[src/rtl/communication_arbiter.sv]
// Round-robin link arbiter: grants one channel at a time, enforces a one-cycle
// gap between sessions, and can force-end a session after TIMEOUT active cycles.
module communication_arbiter #(
  parameter int N_CH    = 4,
  parameter int CH_W    = 2,
  parameter int TIMEOUT = 200,
  parameter int TMR_W   = 8
) (
  input  logic              clk,
  input  logic              rst_n,
  input  logic [N_CH-1:0]   comm_initiated,
  input  logic [N_CH-1:0]   comm_ended,
  output logic              is_communicating,
  output logic [N_CH-1:0]   grant,
  output logic [CH_W-1:0]  active_ch,
  output logic [N_CH-1:0]   pending,
  output logic              timeout_pulse,
  output logic [1:0]        o_dbg_state
);

  typedef enum logic [1:0] {
    ST_IDLE    = 2'd0,
    ST_ACTIVE  = 2'd1,
    ST_HOLDOFF = 2'd2
  } state_t;

  localparam logic [TMR_W-1:0] TMO_LAST = (TIMEOUT > 0) ? TMR_W'(TIMEOUT - 1) : '0;

  state_t            r_state;
  logic [N_CH-1:0]   r_grant;
  logic [CH_W-1:0]   r_active_ch;
  logic [N_CH-1:0]   r_pending;
  logic              r_is_comm;
  logic              r_timeout_pulse;
  logic [TMR_W-1:0]  r_timer;
  logic [CH_W-1:0]   r_rr_ptr;

  logic [N_CH-1:0]   w_owner;
  logic [N_CH-1:0]   w_req;
  logic [N_CH-1:0]   w_pend_next;
  logic [2*N_CH-1:0] w_rot;
  logic              w_found;
  int                w_off;
  logic [CH_W-1:0]   w_sel;
  logic [CH_W-1:0]   w_rr_next;
  logic              w_timeout_hit;
  logic              w_owner_end;

  assign w_owner = (r_state == ST_ACTIVE) ? (N_CH'(1) << r_active_ch) : '0;
  assign w_req   = r_pending | (comm_initiated & ~comm_ended);
  // A cancel from a non-owner beats a same-cycle initiate; the owner never queues.
  assign w_pend_next = (r_pending | (comm_initiated & ~w_owner)) & ~(comm_ended & ~w_owner);

  // Rotate the request vector so the search starts at rr_ptr.
  always_comb begin
    w_rot   = {w_req, w_req} >> r_rr_ptr;
    w_found = 1'b0;
    w_off   = 0;
    for (int k = 0; k < N_CH; k++) begin
      if (!w_found && w_rot[k]) begin
        w_found = 1'b1;
        w_off   = k;
      end
    end
  end

  assign w_sel         = CH_W'((int'(r_rr_ptr) + w_off) % N_CH);
  assign w_rr_next     = CH_W'((int'(w_sel) + 1) % N_CH);
  assign w_timeout_hit = (TIMEOUT > 0) && (r_timer == TMO_LAST);
  assign w_owner_end   = comm_ended[r_active_ch];

  always_ff @(posedge clk or negedge rst_n) begin
    if (!rst_n) begin
      r_state         <= ST_IDLE;
      r_grant         <= '0;
      r_active_ch     <= '0;
      r_pending       <= '0;
      r_is_comm       <= 1'b0;
      r_timeout_pulse <= 1'b0;
      r_timer         <= '0;
      r_rr_ptr        <= '0;
    end else begin
      r_timeout_pulse <= 1'b0;
      r_pending       <= w_pend_next;
      case (r_state)
        ST_IDLE, ST_HOLDOFF: begin
          if (w_found) begin
            r_state     <= ST_ACTIVE;
            r_grant     <= N_CH'(1) << w_sel;
            r_active_ch <= w_sel;
            r_is_comm   <= 1'b1;
            r_timer     <= '0;
            r_rr_ptr    <= w_rr_next;
            r_pending   <= w_pend_next & ~(N_CH'(1) << w_sel);
          end else begin
            r_state <= ST_IDLE;
          end
        end
        ST_ACTIVE: begin
          // Owner end takes priority over a coincident timeout.
          if (w_owner_end || w_timeout_hit) begin
            r_state         <= ST_HOLDOFF;
            r_grant         <= '0;
            r_is_comm       <= 1'b0;
            r_timeout_pulse <= !w_owner_end;
          end else if (r_timer != {TMR_W{1'b1}}) begin
            r_timer <= r_timer + 1'b1;
          end
        end
        default: begin
          r_state   <= ST_IDLE;
          r_grant   <= '0;
          r_is_comm <= 1'b0;
        end
      endcase
    end
  end

  assign is_communicating = r_is_comm;
  assign grant            = r_grant;
  assign active_ch        = r_active_ch;
  assign pending          = r_pending;
  assign timeout_pulse    = r_timeout_pulse;
  assign o_dbg_state      = r_state;

endmodule
[config.mk]
export PLATFORM = asap7
export DESIGN_NAME = communication_arbiter
export DESIGN_NICKNAME = d
export VERILOG_FILES = /design/src/rtl/communication_arbiter.sv
export SDC_FILE = /design/constraint.sdc
export NUM_CORES = 1
export LEC_CHECK = 0
export BUFFER_PORTS_ARGS = -buffer_cell BUFx2_ASAP7_75t_R
export CELL_PAD_IN_SITES_DETAIL_PLACEMENT = 2
export CELL_PAD_IN_SITES_GLOBAL_PLACEMENT = 2
export CORE_MARGIN = 1
export CORE_UTILIZATION = 34
export CORNER = BC
export CTS_CLUSTER_SIZE = 8
export DETAILED_ROUTE_END_ITERATION = 10
export PLACE_DENSITY_LB_ADDON = 0.08
export SYNTH_ARGS = -nofsm -noshare
export SYNTH_HDL_FRONTEND = slang
export SYNTH_SLANG_ARGS = --single-unit
[constraint.sdc]
# times in ps, capacitances in fF
create_clock -name clk -period 202 [get_ports clk]
set_input_delay 0 -clock clk [delete_from_list [all_inputs] [get_ports clk]]
set_output_delay 0 -clock clk [all_outputs]
set_load 1 [all_outputs]
# After elaboration in Yosys (flattened, before gate mapping)

Index checks and enable logic that the tools add are counted.

Input port bits: 10
Word-level logic and storage cells: 75
Output and inout port bits: 14
Flip-flop bits (word level): 24

Bitwise gates (word level): 11
Reductions and logical operators: 14
Shift operators: 3
$add $sub $neg: 3
Mux-type cells: 27
$lt $le $gt $ge: 1
Equal/unequal tests: 8

Operators by type and width:

| kind                                                | number |
|---|---|
| two-way mux 8 bit                                   | 3 |
| AND 4 bit                                           | 5 |
| two-way mux 4 bit                                   | 5 |
| inverter 4 bit                                      | 4 |
| one-hot mux 8 bit (2 select lines)                  | 1 |
| two-way mux 1 bit                                   | 11 |
| adder 8 x 1 -> 8 bit (second input constant)        | 1 |
| == test 8 bit (second input constant)               | 1 |
| != test 8 bit (second input constant)               | 1 |
| bitwise OR 4 bit                                    | 2 |
| one-hot mux 4 bit (2 select lines)                  | 1 |
| left shift 1 x 2 -> 4 bit (first input constant)    | 2 |
| >> shifter 8 x 2 -> 4 bit                           | 1 |
| two-way mux 2 bit                                   | 3 |
| logical NOT 1 bit                                   | 4 |
| != test 2 x 1 -> 1 bit (second input constant)      | 2 |
| != test 2 bit (second input constant)               | 2 |
| one-hot mux 2 bit (2 select lines)                  | 1 |
| AND reduction 2 bit                                 | 2 |
| AND reduction 4 bit                                 | 1 |
| logical AND 1 bit                                   | 3 |
| < comparator 2 x 3 -> 1 bit (second input constant) | 1 |
| adder 2 x 1 -> 2 bit (second input constant)        | 1 |
| adder 2 bit                                         | 1 |
| other kinds (8)                                     | 8 |

# Longest topological paths before layout

Word-level depth: 20
Depth in mapped cells: 7
Depth with buffers taken out: 6

# Worst setup path after synthesis

No wires, ideal clock.

Kind: reg-to-reg
Start: register r_timer[1]
End: register r_timer[6]
Slack: -23.6 ps
Cell stages (with the launch flop): 7
Setup time: 15.4 ps
Required time: 186.6 ps
Data arrival time: 210.1 ps
Clock period less this slack: 225.6 ps
Path buffers: 0
Cell sequence: DFFASRHQNx1 > OR4x1 > OR3x1 > OR3x2 > AO32x2 > OA21x2 > OAI21x1

Longest elaborated chain between the ends: 4
Elaborated cells on any way between the ends: 10
Classes of those cells: add/sub: 1; eq/ne: 4; mux: 3; reduce/logical: 2

RTL lines:

| item                                                                      | line     | source |
|---|---|---|
| from (decl)                                                               | 35       | `logic [TMR_W-1:0] r_timer;` |
| from (signal assigned)                                                    | 107      | `r_timer <= r_timer + 1'b1;` |
| adder 8 x 1 -> 8 bit or == test 8 bit (tied branches)                     | 107, 69  |  |
| two-way mux 8 bit or logical OR 1 bit (tied branches)                     | 106, 101 |  |
| two-way mux 8 bit or != test 2 bit (tied branches)                        | -        |  |
| one-hot mux 8 bit (2 select lines) or AND reduction 4 bit (tied branches) | -        |  |

Parallel ways exist; a longest one is shown, timed or not. The select of a mux whose other input is x is not followed.
A chain may end at the register's enable or synchronous reset.

# Worst setup path after layout

Same ends and word-level chain as after synthesis.

==> impl_metrics.env <==
export IMPL_status="finished with violations"
export IMPL_violations="negative setup slack"
export IMPL_r2r_end="r_timer[6]"
export IMPL_drtIter0Drc=41
export IMPL_gr_usage_all_layers_pct=7.905
export IMPL_path_delay_family="compound AO/OA/AOI/OAI gates"
export IMPL_grt_remaining_overflow=0
export IMPL_hpwl_um=528.9
export IMPL_wl_m4_um=24
export IMPL_register_area_um2=9.098
export IMPL_cpPeakStageDelay_ps=52
export IMPL_grt_max_degree=25
export IMPL_dr_total_vias=2228
export IMPL_crit_type="reg -> reg"
export IMPL_max_freq_mhz=4685
export IMPL_dr_pass1_iters=3
export IMPL_drcViolationCount=0
export IMPL_top_level_ports=24
export IMPL_path_buf_inv=2
export IMPL_peakVddDrop_mv=5.835
export IMPL_htree_levels=1
export IMPL_fin_nets=298
export IMPL_grt_pass1_wl_um=1079
export IMPL_synth_area_um2=23.53
export IMPL_grt_pass1_vias=2175
export IMPL_cp_cell_sequence="BUFx3 -> NOR3x1 -> AND4x1 -> AOI221x1 -> BUFx6f -> AO32x2 -> OA21x2 -> OAI21x1"
export IMPL_r2r_start="r_timer[1]"
export IMPL_routed_wl_um=687
export IMPL_synthTopCellsByArea="DFFASRHQNx1 (39%), OA21x2 (7.8%), OAI21x1 (6.9%)"
export IMPL_die_h_um=10.32
export IMPL_relSlewSlack_pct=74.54
export IMPL_clock_sinks=24
export IMPL_rr_worst_depth=8
export IMPL_critPathLaunchType="flip-flop"
export IMPL_crit_fanout=4
export IMPL_fillers=492
export IMPL_wire_per_inst_um=1.980
export IMPL_hold_slack_ps=5.058
export IMPL_postRouteAntennaNets=0
export IMPL_start_util_pct=35.16
export IMPL_drive_above_1_share_pct=48.43
export IMPL_yosys_warnings=1
export IMPL_synthArstFlopShare_pct=100.0
export IMPL_grtUsagem4_pct=1.235
export IMPL_grtUsagem3_pct=18.56
export IMPL_finalCritPeriodShare_pct=105.7
export IMPL_wl_m2_um=254
export IMPL_critPathLaunch="r_timer[1]"
export IMPL_skew_ps=4.237
export IMPL_synth_top_area_share_pct=38.66
export IMPL_slowest_stage="DFFASRHQNx1"
export IMPL_leakagePower_nw=18.05
export IMPL_cts_root_buf="BUFx2"
export IMPL_io_buffers=23
export IMPL_area_delta_synth_final_pct=43.68
export IMPL_required_ps=226
export IMPL_die_area_um2=106.5
export IMPL_route_m3_wl_um=387
export IMPL_place_inst=314
export IMPL_gr_usage_m2_pct=15.66
export IMPL_rsz0062_at_grt="true"
export IMPL_ys_seq_area_share_pct=38.66
export IMPL_numCtsBuffers=3
export IMPL_synth_seq_cells=24
export IMPL_hold_viol=0
export IMPL_multi_input_comb_area_um2=12.96
export IMPL_synth_distinct_cells=29
export IMPL_synth_largest_area_cell="DFFASRHQNx1"
export IMPL_arrival_ps=237
export IMPL_globalplace_congestion=0.5786
export IMPL_synthFlopType="DFFASRHQNx1"
export IMPL_finalWorstPathRequiredPeriod_ps=213.4
export IMPL_hold_path_class="in -> async"
export IMPL_clk_pin_slew_ps=32
export IMPL_setup_ws_ps=-11.45
export IMPL_chipWidth_um=10.32
export IMPL_powerDensity_nw_per_um2=40110
export IMPL_drv_slew=0
export IMPL_diodes=0
export IMPL_instances_no_fill=347
export IMPL_rows=30
export IMPL_synthCells=175
export IMPL_clock_latency_ps=38
export IMPL_ys_top_cells_by_count="INVx1 (27), DFFASRHQNx1 (24), OA21x2 (18)"
export IMPL_clk_path_buf_depth=2
export IMPL_syn_avg_cell_area_um2=0.1345
export IMPL_tightest_slew_ps=81.49
export IMPL_cts_tree="done"
export IMPL_core_um2=66.92
export IMPL_synth_most_common_cell="INVx1"
export IMPL_setup_viol=11
export IMPL_top_usage_layer="M3"
export IMPL_drv_cap=0
export IMPL_reg2reg_setup_slack_ps=-11
export IMPL_endpoint_kind="flip-flop"
export IMPL_viasPerCell=6.421
layer usage:
| layer | up-vias | share of wire (%) |
|---|---|---|
| M1 | 822 | - |
| M2 | 1298 | 37 |
| M3 | 86 | 56 |
| M4 | 22 | 3.5 |
| M5 | 0 | 3.1 |
| M6 | 0 | 0 |
| M7 | - | 0 |
cells in the final DEF, fill, tap and decap left out, types with 7 or more instances in the layout:
master,instances
BUFx3,47
BUFx2,43
INVx1,27
DFFASRHQNx1,24
TIEHIx1,24
OA21x2,18
OAI21x1,14
AND3x1,11
OR3x1,10
AND2x2,9
AO21x1,8
AOI21x1,7
registers in the layout (all words and copies together), names as in the netlist:
name	flops
o_dbg_state	2
active_ch	2
timeout_pulse	1
pending	4
r_rr_ptr	2
r_timer	8
grant	4
is_communicating	1
kinds of logic (layout without fill, tap and decap cells):
family | Yosys count | count (layout) | share of synthesized area, %
AOI/OAI and AO/OA | 66 | 66 | 32.96
buffers and inverters | 32 | 121 | 6.815
DFF | 24 | 24 | 38.66
other | 1 | 24 | 0.1859
and+or+nand+nor | 52 | 52 | 21.38
worst min-delay path, stage by stage:
cell and delay, ps:
BUFx2 10, BUFx2 12, BUFx2 12, BUFx2 39
final cells by class:
type	instances	share of cell area (%)
multi-input cells	118	38.34
flip-flops and latches	24	26.91
repair buffers	89	21.65
well taps	60	5.175
inverters	28	3.665
tie cells	24	3.105
clock buffers	4	1.164
metrics by stage:
step | setup TNS [ps] | area, um^2 | util (%) | power, W | setup WS (ps)
after floorplan | -108.9 | 24.67 | - | 0.0008775 | -21.60
after global placement | -13.20 | 30.97 | 46.27 | 0.001144 | -4.849
after detailed placement | -34.87 | 30.97 | 46.27 | 0.001163 | -9.177
after CTS | -49.78 | 32.92 | 49.19 | 0.001303 | -12.27
after global routing | -142.8 | 33.81 | 50.52 | 0.001403 | -17.14
final | -53.15 | 33.81 | 50.52 | 0.001356 | -11.45
worst max path at each step:
stage	endpoint	cells after the start
after detailed placement	r_timer[2]	6
after CTS	r_timer[5]	6
after global placement	r_timer[6]	6
after floorplan	r_timer[6]	6
after global routing	r_timer[6]	8
final	r_timer[6]	8
what timing repair did:
action / 4_1_cts / 5_1_grt
hold buffers: 17 / 0
pin swaps: 1 / 9
hold endpoints to repair: 29 / 0
setup endpoints to repair: 12 / 16
setup buffers: 2 / 10
resized for setup: 3 / 1
report_power, final:
part	switching [W]	internal (W)
registers	0.0000410	0.000227
logic	0.000480	0.000508
clock network	0.0000574	0.0000427
Note: power is estimated with default switching activity, not from simulation.
